--- config.mk ---
export PLATFORM = ihp-sg13g2
export DESIGN_NAME = ps2_kbd_tx
export DESIGN_NICKNAME = d
export VERILOG_FILES = /design/src/rtl/ps2_pkg.sv /design/src/rtl/ps2_tx_fifo.sv /design/src/rtl/ps2_kbd_tx.sv
export SDC_FILE = /design/constraint.sdc
export NUM_CORES = 1
export LEC_CHECK = 0
export BUFFER_PORTS_ARGS = -buffer_cell sg13g2_buf_1
export CAP_MARGIN = 10
export CORE_ASPECT_RATIO = 1.75
export CORE_MARGIN = 24
export CORE_UTILIZATION = 60
export CTS_CLUSTER_SIZE = 4
export DETAILED_ROUTE_END_ITERATION = 10
export PLACE_DENSITY = 0.83
export SETUP_SLACK_MARGIN = 0.4
export SLEW_MARGIN = 20
export SYNTH_ARGS = -nofsm -noshare
export SYNTH_HDL_FRONTEND = slang
export SYNTH_SLANG_ARGS = --single-unit
--- constraint.sdc ---
create_clock -name clk -period 1.8 [get_ports clk]
set_clock_uncertainty 0.15 [all_clocks]
set_input_delay 0.36 -clock clk [delete_from_list [all_inputs] [get_ports clk]]
set_output_delay 0.36 -clock clk [all_outputs]
set_load 0.01 [all_outputs]
--- src/rtl/ps2_pkg.sv ---
// PS/2 keyboard transmitter: shared state encoding, frame constants
// and frame-building helpers.
package ps2_pkg;

  typedef enum logic [2:0] {
    IDLE,
    SETUP,
    LOW,
    HIGH,
    GAP
  } state_t;

  localparam int   FRAME_LEN = 11;
  localparam logic START_BIT = 1'b0;
  localparam logic STOP_BIT  = 1'b1;

  function automatic logic odd_parity(input logic [7:0] d);
    return ~^d;
  endfunction

  // Bit 0 goes out first, so the start bit sits at the LSB.
  function automatic logic [FRAME_LEN-1:0] build_frame(input logic [7:0] d);
    return {STOP_BIT, odd_parity(d), d, START_BIT};
  endfunction

endpackage

--- src/rtl/ps2_tx_fifo.sv ---
// Synchronous show-ahead FIFO buffering scancodes ahead of the
// PS/2 frame engine.
module ps2_tx_fifo #(
  parameter int WIDTH = 8,
  parameter int DEPTH = 4
) (
  input  logic             clk,
  input  logic             rst,
  input  logic [WIDTH-1:0] wr_data,
  input  logic             wr_en,
  output logic             full,
  input  logic             rd_en,
  output logic [WIDTH-1:0] rd_data,
  output logic             empty
);

  localparam int AW = (DEPTH > 1) ? $clog2(DEPTH) : 1;
  localparam logic [AW:0] FULL_CNT = DEPTH[AW:0];

  logic [WIDTH-1:0] mem [DEPTH];
  logic [AW-1:0]    wr_ptr;
  logic [AW-1:0]    rd_ptr;
  logic [AW:0]      count;
  logic             push;
  logic             pop;

  assign full    = (count == FULL_CNT);
  assign empty   = (count == '0);
  assign push    = wr_en && !full;
  assign pop     = rd_en && !empty;
  assign rd_data = mem[rd_ptr];

  always_ff @(posedge clk) begin
    if (rst) begin
      wr_ptr <= '0;
      rd_ptr <= '0;
      count  <= '0;
    end else begin
      if (push) wr_ptr <= wr_ptr + 1'b1;
      if (pop)  rd_ptr <= rd_ptr + 1'b1;
      unique case ({push, pop})
        2'b10:   count <= count + 1'b1;
        2'b01:   count <= count - 1'b1;
        default: count <= count;
      endcase
    end
  end

  always_ff @(posedge clk) begin
    if (push) mem[wr_ptr] <= wr_data;
  end

endmodule

--- src/rtl/ps2_kbd_tx.sv ---
// PS/2 keyboard-side transmitter: FIFO-fed 11-bit frame engine with
// host-inhibit abort and retransmission.
module ps2_kbd_tx
  import ps2_pkg::*;
#(
  parameter int HALF_PERIOD = 4000,
  parameter int GAP_CYCLES  = 8000,
  parameter int FIFO_DEPTH  = 4
) (
  input  logic       clk,
  input  logic       rst,
  input  logic [7:0] in_data,
  input  logic       in_valid,
  output logic       in_ready,
  input  logic       inhibit,
  output logic       ps2_clk,
  output logic       ps2_data,
  output logic       busy,
  output logic       done
);

  localparam int TMAX = (GAP_CYCLES > HALF_PERIOD) ?
                        GAP_CYCLES : HALF_PERIOD;
  localparam int TW   = $clog2(TMAX + 1);

  localparam logic [TW-1:0] T_HALF = TW'(HALF_PERIOD / 2 - 1);
  localparam logic [TW-1:0] T_FULL = TW'(HALF_PERIOD - 1);
  localparam logic [TW-1:0] T_GAP  = TW'(GAP_CYCLES - 1);
  localparam logic [3:0]    LAST   = 4'(FRAME_LEN - 1);

  state_t               state, state_nx;
  logic [TW-1:0]        tmr, tmr_nx;
  logic [3:0]           bit_cnt, cnt_nx;
  logic [FRAME_LEN-1:0] shreg, sh_nx;
  logic [7:0]           cur_byte, byte_nx;
  logic                 retain, retain_nx;
  logic                 done_nx;
  logic                 pop;
  logic                 full;
  logic                 empty;
  logic [7:0]           fifo_data;
  logic                 abort;

  ps2_tx_fifo #(
    .WIDTH (8),
    .DEPTH (FIFO_DEPTH)
  ) u_fifo (
    .clk     (clk),
    .rst     (rst),
    .wr_data (in_data),
    .wr_en   (in_valid),
    .full    (full),
    .rd_en   (pop),
    .rd_data (fifo_data),
    .empty   (empty)
  );

  assign abort = inhibit && (bit_cnt <= 4'd9);

  always_comb begin
    state_nx  = state;
    tmr_nx    = tmr + 1'b1;
    cnt_nx    = bit_cnt;
    sh_nx     = shreg;
    byte_nx   = cur_byte;
    retain_nx = retain;
    done_nx   = 1'b0;
    pop       = 1'b0;
    unique case (state)
      IDLE: begin
        tmr_nx = '0;
        if (!inhibit && (retain || !empty)) begin
          // An aborted byte takes priority over the FIFO head.
          byte_nx   = retain ? cur_byte : fifo_data;
          pop       = !retain;
          retain_nx = 1'b0;
          sh_nx     = build_frame(byte_nx);
          cnt_nx    = '0;
          state_nx  = SETUP;
        end
      end
      SETUP: begin
        if (abort) begin
          state_nx  = GAP;
          tmr_nx    = '0;
          retain_nx = 1'b1;
        end else if (tmr == T_HALF) begin
          state_nx = LOW;
          tmr_nx   = '0;
        end
      end
      LOW: begin
        if (abort) begin
          state_nx  = GAP;
          tmr_nx    = '0;
          retain_nx = 1'b1;
        end else if (tmr == T_FULL) begin
          state_nx = HIGH;
          tmr_nx   = '0;
        end
      end
      HIGH: begin
        if (abort) begin
          state_nx  = GAP;
          tmr_nx    = '0;
          retain_nx = 1'b1;
        end else if (tmr == T_HALF) begin
          tmr_nx = '0;
          if (bit_cnt == LAST) begin
            state_nx = GAP;
            done_nx  = 1'b1;
          end else begin
            cnt_nx   = bit_cnt + 1'b1;
            sh_nx    = {1'b1, shreg[FRAME_LEN-1:1]};
            state_nx = SETUP;
          end
        end
      end
      GAP: begin
        if (tmr == T_GAP) begin
          state_nx = IDLE;
          tmr_nx   = '0;
        end
      end
      default: begin
        state_nx = IDLE;
        tmr_nx   = '0;
      end
    endcase
  end

  always_ff @(posedge clk) begin
    if (rst) begin
      state    <= IDLE;
      tmr      <= '0;
      bit_cnt  <= '0;
      shreg    <= '1;
      cur_byte <= '0;
      retain   <= 1'b0;
      done     <= 1'b0;
    end else begin
      state    <= state_nx;
      tmr      <= tmr_nx;
      bit_cnt  <= cnt_nx;
      shreg    <= sh_nx;
      cur_byte <= byte_nx;
      retain   <= retain_nx;
      done     <= done_nx;
    end
  end

  // Lines decode from registered state only, so they never glitch.
  assign ps2_clk  = (state != LOW);
  assign ps2_data = (state == SETUP || state == LOW || state == HIGH) ?
                    shreg[0] : 1'b1;
  assign in_ready = !full;
  assign busy     = (state != IDLE) || !empty || retain;

endmodule

==> results_dict.tcl, run 1 <==
set metrics [dict create \
    run_status "finished, violations left" \
    violations "fanout limit" \
    synth_ff_type "dfrbpq_1" \
    mostFrequentLayoutCells "tiehi (81), buf_1 (72), dfrbpq_1 (65), a21oi_1 (37), mux2_1 (37)" \
    grt_remaining_overflow 0 \
    gp_congestion 0.453 \
    criticalPathCategory "flop to output port" \
    synth_area_leaders "dfrbpq_1 (50%), mux2_1 (8.4%), mux4_1 (4.8%)" \
    postLayoutSetupSlackWorst_ps 341 \
    grt_pass1_wl_um 22100 \
    grt_use_total 0.0737 \
    drive_gt1_frac 0.157 \
    routed_wl_um 14200 \
    worstPathArrival_ps 950 \
    cts-root-buf "buf_8" \
    hold_viol_final 0 \
    powerDensity_mw_per_mm2 749 \
    multi_input_area_mm2 0.00370 \
    drv_fanout 1 \
    whs_endpoint "u_fifo.mem[2][3]$_DFFE_PP_" \
    clockBufferDepth 2 \
    irDropWorstVdd_uv 36300 \
    vias 3547 \
    finalCritPeriodShare 0.810 \
    critPathRequiredTime_ps 1290 \
    synth_top_area_cell "dfrbpq_1" \
    cp_common_cell "buf_2" \
    max_stage_delay_ps 200 \
    top_layer_used "Metal4" \
    drt_first_pass_iters 4 \
    rsz0062_at_grt "yes" \
    port-buffer-count 16 \
    report.final.slew_viol_count 0 \
    mostFrequentLayoutCell "tiehi" \
    wl_metal4_um 1120 \
    reg2regPathDepth 9 \
    dp_hpwl_um 9580 \
    worstReg2RegStart "state[0]$_SDFFE_PP0P_" \
    fin_setup_tns_ps 0 \
    fmax_ghz 0.686 \
    cts_tree "done" \
    leakage_uw 0.250 \
    syn_inst 419 \
    dr_wl_metal3_um 4660 \
    end_kind "output port" \
    fill_cells 508 \
    cp_cell_sequence "buf_2, nor4_2, nand2_1, buf_2" \
    htreeDepth 4 \
    hold_start "in_data[3]" \
    diodes 0 \
    ys_seq_area_frac 0.499 \
    start_util 0.620 \
    die_w_um 135 \
    io_pins 17 \
    avgSynthCellArea_um2 19.0 \
    max_slew_margin 0.915 \
    drtAntennaViolNets 0 \
    rrSetupSlack_ps 350 \
    detail_route.iter0.violations 246 \
    holdPathStages 2 \
    die_area_mm2 0.0270 \
    dp_slack_ps 173 \
    cap_violations 0 \
    grt_pass1_vias 3480 \
    num_tap_cells 0 \
    netlist_area_mm2 0.00795 \
    max_slew.worst_pin.slew_ps 214 \
    clk_latency_ps 300 \
    slowest_stage "dfrbpq_2" \
    design.core.area_mm2 0.0128 \
    cp_max_fo 6 \
    start_kind "flop" \
    clkTransAtPathRegs_ps 30 \
    ys_ff_latch 81 \
    antenna_found_initial 0 \
    grt_start_max_net_pins 17 \
    avgViaCountPerCell 5.91 \
    cts_sinks 81 \
    final_nets 599 \
    dieHeight_um 200 \
    r2r-end "bit_cnt[3]$_SDFFE_PP0P_" \
    setup_viol 0 \
    ys_types 38 \
    synth_top_cell_area_share 0.499 \
    synthToLayoutAreaGrowth_pct 26.0 \
    min_period_ps 1460 \
    seq_area_mm2 0.00400 \
    rows 39 \
    cts-buffers-inserted 17 \
    hold_buffers 0 \
    drc 0 \
    wl_metal2_um 8470 \
    yosys_warnings 1 \
    drt-wirelength-per-cell_um 23.7 \
    hold_path.class "input port to flop" \
]
[sequential cells by signal, summed over array words and instances, names as in the netlist, named ones only]
name,count
u_fifo.mem,32
u_fifo.wr_ptr,2
done,1
state,3
bit_cnt,4
tmr,13
u_fifo.rd_ptr,2
retain,1
u_fifo.count,3
shreg,10
cur_byte,8
[Yosys cell counts, types with 2 or more instances]
cell	instances
nor3_2	2
buf_2	4
mux2_2	4
nand2_1	39
a21o_1	5
dfrbpq_1	81
mux2_1	37
buf_8	7
or2_1	14
buf_4	4
a21oi_1	41
nor4_1	4
o21ai_1	18
xnor2_1	17
a221oi_1	2
and4_1	2
or4_1	3
nor3_1	10
xor2_1	13
nand2b_1	3
nor2_1	30
nand4_1	6
inv_1	6
and3_1	3
nand3_1	10
nor2b_1	5
buf_1	13
mux4_1	10
and2_1	16
a21oi_2	2
[routing by layer]
metal | vias to the layer above | track usage
Metal5 | - | 0
Metal1 | 1793 | -
Metal2 | 1601 | 0.219
Metal3 | 153 | 0.0854
Metal4 | 0 | 0.00647
[timing repair]
action | CTS | global route
gates cloned | 0 | 0
resized for setup | 35 | 28
setup endpoints to repair | 72 | 56
setup buffers | 32 | 28
pin swaps | 11 | 27
[worst max-delay path by stage]
stage | startpoint | to | slack, ps | cells past startpoint
CTS | flop | shreg[9]$_SDFFE_PP1P_ | 260 | 6
global route | retain$_SDFFE_PP0P_ | busy | 250 | 4
finish | retain$_SDFFE_PP0P_ | busy | 340 | 4
detailed placement | flop | shreg[9]$_SDFFE_PP1P_ | 170 | 6
floorplan | tmr[0]$_SDFF_PP0_ | bit_cnt[3]$_SDFFE_PP0P_ | 310 | 9
global placement | flop | shreg[9]$_SDFFE_PP1P_ | 210 | 6
[per-stage QoR]
stage | utilization | std cells | total power (uW) | hold WS, ps | instance area, um2
floorplan | - | 499 | 4820 | 109 | 8530
global placement | 0.661 | 508 | 5100 | 119 | 8460
detailed placement | 0.661 | 508 | 5180 | 131 | 8460
CTS | 0.755 | 572 | 7320 | 128 | 9670
global route | 0.782 | 600 | 7810 | 133 | 10000
finish | 0.782 | 600 | 7490 | 139 | 10000
[power breakdown]
part,internal (uW),total [uW],switching [uW]
logic,1180,2090,907
clock network,1350,1960,607
registers,3150,3440,289
[kinds of logic (layout without fill, tap and decap cells)]
group	count (synthesis)	after routing	synth area share
flip-flops	81	81	0.499
AO/OA/AOI/OAI	69	69	0.0840
AND/OR/NAND/NOR	152	152	0.169
buffers and inverters	35	136	0.0495
multiplexers	51	51	0.142
XOR/XNOR	30	30	0.0548
other	1	81	0.000913
[critical path: cells and delay by family (launching register included)]
kind | cells | cell delay, ps
and+or+nand+nor | 2 | 240
DFF | 1 | 200
buffers and inverters | 2 | 200
[cell type report]
| class | count | share of cell area |
|---|---|---|
| Clock buffer | 17 | 0.0749 |
| Clock inverter | 15 | 0.00816 |
| Inverter | 7 | 0.00399 |
| Multi-Input combinational cell | 302 | 0.370 |
| Sequential cell | 81 | 0.399 |
| Tie cell | 81 | 0.0587 |
| Timing Repair Buffer | 97 | 0.0854 |
(Power assumes the default switching activity.)
==> inputs of run 2 (changes only) <==
Clock period 1.8 ns to 1.4 ns, I/O delays scaled along.
==> results_dict.tcl, run 2 (synthesized netlist as in run 1, its figures left out) <==
set metrics [dict create \
    total_power_uw 10200 \
    clkTransAtPathRegs_ps 30 \
    worstPathArrival_ps 1480 \
    holdWs_ps 63.4 \
    powerDensity_mw_per_mm2 947 \
    max_slew.worst_pin.slew_ps 262 \
    die_w_um 135 \
    start_util 0.620 \
    r2r-end "state[1]$_SDFFE_PP0P_" \
    drive_gt1_frac 0.249 \
    reg2regPathDepth 8 \
    drt-wirelength-per-cell_um 25.3 \
    routed_wl_um 16100 \
    clk_latency_ps 290 \
    critPathRequiredTime_ps 1420 \
    final_nets 634 \
    hold_path.class "input port to flop" \
    fmax_ghz 0.686 \
    report.final.slew_viol_count 0 \
    min_period_ps 1460 \
    cts-buffers-inserted 17 \
    regMostFlops "u_fifo.mem" \
    antenna_found_initial 0 \
    end_kind "flop" \
    setup.worst_path.start "tmr[3]$_SDFF_PP0_" \
    cts_sinks 81 \
    max_slew_margin 0.896 \
    wl_metal2_um 10100 \
    start_kind "flop" \
    avgViaCountPerCell 5.89 \
    detail_route.iter0.violations 306 \
    worstReg2RegStart "tmr[3]$_SDFF_PP0_" \
    irDropWorstVdd_uv 18100 \
    criticalPathCategory "flop to flop" \
    dp_slack_ps -43.6 \
    rows 39 \
    leakage_uw 0.226 \
    grt_use_total 0.0793 \
    clockBufferDepth 2 \
    largest_reg_flops 32 \
    endpoint "state[1]$_SDFFE_PP0P_" \
    reg_top3 "u_fifo.mem x32, tmr x13, shreg x10" \
    port-buffer-count 16 \
    design.core.area_mm2 0.0128 \
    dr_wl_metal3_um 4820 \
    grt_remaining_overflow 0 \
    gp_congestion 0.447 \
    hold_viol_final 0 \
    io_pins 17 \
    mostFrequentLayoutCell "buf_1" \
    synthToLayoutAreaGrowth_pct 35.0 \
    htreeDepth 4 \
    mostFrequentLayoutCells "buf_1 (84), tiehi (81), dfrbpq_1 (69), mux2_1 (37), buf_2 (24)" \
    drtAntennaViolNets 0 \
    drv_fanout 1 \
    rrSetupSlack_ps -60 \
    diodes 0 \
    setup_viol 16 \
    cp_max_fo 4 \
    die_area_mm2 0.0270 \
    rsz0062_at_grt "yes" \
    grt_pass1_vias 3550 \
    drt_first_pass_iters 4 \
    cts-root-buf "buf_8" \
    grt_start_max_net_pins 17 \
    drc 0 \
    wl_metal4_um 1120 \
    cap_violations 0 \
    hold_buffers 0 \
    postLayoutSetupSlackWorst_ps -58.0 \
    grt_pass1_wl_um 23500 \
    finalCritPeriodShare 1.04 \
    violations "fanout limit, setup timing" \
    run_status "finished, violations left" \
    dp_hpwl_um 10200 \
    vias 3740 \
    dieHeight_um 200 \
    num_tap_cells 0 \
    cts_tree "done" \
]
==> run 2: repair_timing <==
action	4_1_cts	5_1_grt
pin swaps	41	34
setup endpoints to repair	86	86
gates cloned	0	0
resized for setup	66	42
setup buffers	34	21
==> run 2: layout make-up <==
cell class	instances	area (um2)
inverter	7	41.7
sequential	81	3990
clock buffer	17	749
multi-input combinational	302	3900
tie	81	588
timing repair buffer	132	1380
fill	425	2080
clock inverter	15	81.6
==> run 2: worst max-delay path, cell delays in order, from the launching register on <==
cell and delay (ps):
dfrbpq_1 180, and4_1 190, and3_2 160, and3_2 160, buf_1 90, o21ai_1 140, buf_1 110, o21ai_1 80
a21oi_1 70
==> run 2: routing by layer <==
metal | track usage | share of wire
Metal2 | 0.240 | 0.63
Metal3 | 0.0917 | 0.30
Metal4 | 0.00255 | 0.070
Metal5 | 0 | 0.00062
==> run 2: stage by stage <==
step / TNS [ps] / cells / cell area (um2) / util
floorplan: -542 / 499 / 8760 / -
global placement: 0 / 548 / 8960 / 0.700
detailed placement: -208 / 548 / 8960 / 0.700
CTS: -251 / 614 / 10400 / 0.809
global route: -1730 / 635 / 10700 / 0.838
finish: -432 / 635 / 10700 / 0.838
==> run 2: worst min path at each step <==
stage | startpoint | endpoint | slack, ps | cells after the start
after floorplan | tmr[0]$_SDFF_PP0_ | tmr[0]$_SDFF_PP0_ | 110 | 1
after global placement | cur_byte[0]$_SDFFE_PP0P_ | cur_byte[0]$_SDFFE_PP0P_ | 130 | 2
after detailed placement | cur_byte[0]$_SDFFE_PP0P_ | cur_byte[0]$_SDFFE_PP0P_ | 140 | 2
after CTS | in_data[0] | u_fifo.mem[3][0]$_DFFE_PP_ | 40 | 2
after global routing | in_data[0] | u_fifo.mem[3][0]$_DFFE_PP_ | 40 | 2
final | in_data[0] | u_fifo.mem[0][0]$_DFFE_PP_ | 60 | 2
==> run 2: power breakdown <==
part / switching, uW / internal, uW
registers: 342 / 4050
clock network: 782 / 1740
logic: 1410 / 1830
total: 2530 / 7620
==> inputs of run 3 (changes only) <==
Settings changed: RECOVER_POWER from default to 25.
==> results_dict.tcl, run 3 (synthesized netlist as in run 1, its figures left out) <==
set metrics [dict create \
    leakage_uw 0.227 \
    rows 39 \
    cts_sinks 81 \
    final_util 0.834 \
    powerDensity_mw_per_mm2 949 \
    worstReg2RegStart "tmr[3]$_SDFF_PP0_" \
    drt-wirelength-per-cell_um 25.4 \
    setup.worst_path.start "tmr[3]$_SDFF_PP0_" \
    drt_first_pass_iters 5 \
    rsz0062_at_grt "yes" \
    dp_hpwl_um 10200 \
    largest_reg_flops 32 \
    grt_remaining_overflow 0 \
    vias 3758 \
    drc 0 \
    grt_use_total 0.0793 \
    die_area_mm2 0.0270 \
    start_kind "flop" \
    fill_cells 433 \
    grt_pass1_wl_um 23500 \
    clockBufferDepth 2 \
    path_buf_inv 2 \
    violations "fanout limit, setup timing" \
    drive_gt1_frac 0.239 \
    reg2regPathDepth 8 \
    port-buffer-count 16 \
    cp.depth 8 \
    crit_family "simple AND/OR/NAND/NOR gates" \
    hold_start "in_data[0]" \
    dieHeight_um 200 \
    io_pins 17 \
    critPathRequiredTime_ps 1420 \
    irDropWorstVdd_uv 18100 \
    avgViaCountPerCell 5.92 \
    cts-buffers-inserted 17 \
    mostFrequentLayoutCells "buf_1 (87), tiehi (81), dfrbpq_1 (70), mux2_1 (37)" \
    diodes 0 \
    grt_start_max_net_pins 17 \
    final_nets 634 \
    antenna_found_initial 0 \
    setup_viol 15 \
    max_slew.worst_pin.slew_ps 258 \
    design.core.area_mm2 0.0128 \
    htreeDepth 4 \
    holdWs_ps 63.4 \
    cts-root-buf "buf_8" \
    fmax_ghz 0.687 \
    cap_violations 0 \
    synthToLayoutAreaGrowth_pct 34.5 \
    criticalPathCategory "flop to flop" \
    run_status "finished, violations left" \
    cts_tree "done" \
    num_tap_cells 0 \
    max_slew_margin 0.897 \
    report.final.slew_viol_count 0 \
    holdPathStages 2 \
    regMostFlops "u_fifo.mem" \
    detail_route.iter0.violations 294 \
    hold_path.class "input port to flop" \
    routed_wl_um 16100 \
    cp_cell_sequence "and4_1, and3_2, and3_2, buf_1, o21ai_1, buf_1, o21ai_1, a21oi_1" \
    clk_latency_ps 290 \
    end_kind "flop" \
    worstPathArrival_ps 1480 \
    slowest_stage "and4_1" \
    grt_pass1_vias 3550 \
    max_stage_delay_ps 190 \
    min_period_ps 1460 \
    finalCritPeriodShare 1.04 \
    mostFrequentLayoutCell "buf_1" \
    reg_top3 "u_fifo.mem x32, tmr x13, shreg x10" \
    start_util 0.620 \
    postLayoutSetupSlackWorst_ps -56.4 \
    clkTransAtPathRegs_ps 30 \
    gp_congestion 0.447 \
    die_w_um 135 \
    cp_max_fo 4 \
    hold_viol_final 0 \
    fin_setup_tns_ps -392 \
    drtAntennaViolNets 0 \
    drv_fanout 1 \
]
==> run 3: changes by cell type in the layout (fill, tap and decap cells not counted) <==
cell / change
buf_1: +3
buf_8: -2
a21o_1: +1
a21o_2: -1
and2_1: +1
and2_2: -1
buf_2: -1
dfrbpq_1: +1
dfrbpq_2: -1
==> run 3: power by group <==
group	switching, uW	total [uW]	internal [uW]
sequential	342	4390	4050
clock	783	2520	1740
combinational	1410	3230	1820
==> run 3: worst paths after layout <==
path                                     end  slack [ps]
setup reg to reg       state[1]$_SDFFE_PP0P_         -60
hold / removal    u_fifo.mem[0][0]$_DFFE_PP_          60
setup / recovery       state[1]$_SDFFE_PP0P_         -60
hold reg to reg     cur_byte[2]$_SDFFE_PP0P_         160
==> run 3: timing repair <==
item                                    in CTS  in global routing
pin swaps                                   41                 34
hold endpoints to repair                     0                  0
hold buffers                                 0                  0
setup buffers                               34                 21
gates resized for setup                     66                 42
endpoints found under the setup margin      86                 86
==> run 3: layout make-up <==
type	instances	area [um2]	area share
timing repair buffer	132	1340	0.125
multi-input combinational	302	3900	0.365
tie	81	588	0.0550
clock buffer	17	749	0.0701
clock inverter	15	81.6	0.00764
sequential	81	3990	0.373
inverter	7	41.7	0.00390
==> run 3: layer usage <==
layer | GRT usage | wire length (um) | vias up
Metal1 | - | - | 1873
Metal2 | 0.240 | 10100 | 1693
Metal3 | 0.0917 | 4810 | 187
Metal4 | 0.00255 | 1200 | 5
Metal5 | 0 | 22 | -
==> run 3: worst register-to-register path: stages, from the launching register on <==
cell	delay, ps
dfrbpq_1	180
and4_1	190
and3_2	160
and3_2	160
buf_1	90
o21ai_1	140
buf_1	110
o21ai_1	80
a21oi_1	70
==> run 3: per-stage QoR <==
| step | total power [uW] | instance area (um2) | cells | setup WS (ps) |
|---|---|---|---|---|
| 2_1_floorplan | 6390 | 8760 | 499 | -86.1 |
| 3_3_place_gp | 6750 | 8960 | 548 | 5.62 |
| 3_5_place_dp | 6860 | 8960 | 548 | -43.6 |
| 4_1_cts | 9820 | 10400 | 614 | -33.6 |
| 5_1_grt | 10500 | 10700 | 635 | -111 |
| 6_report | 10100 | 10700 | 635 | -56.4 |
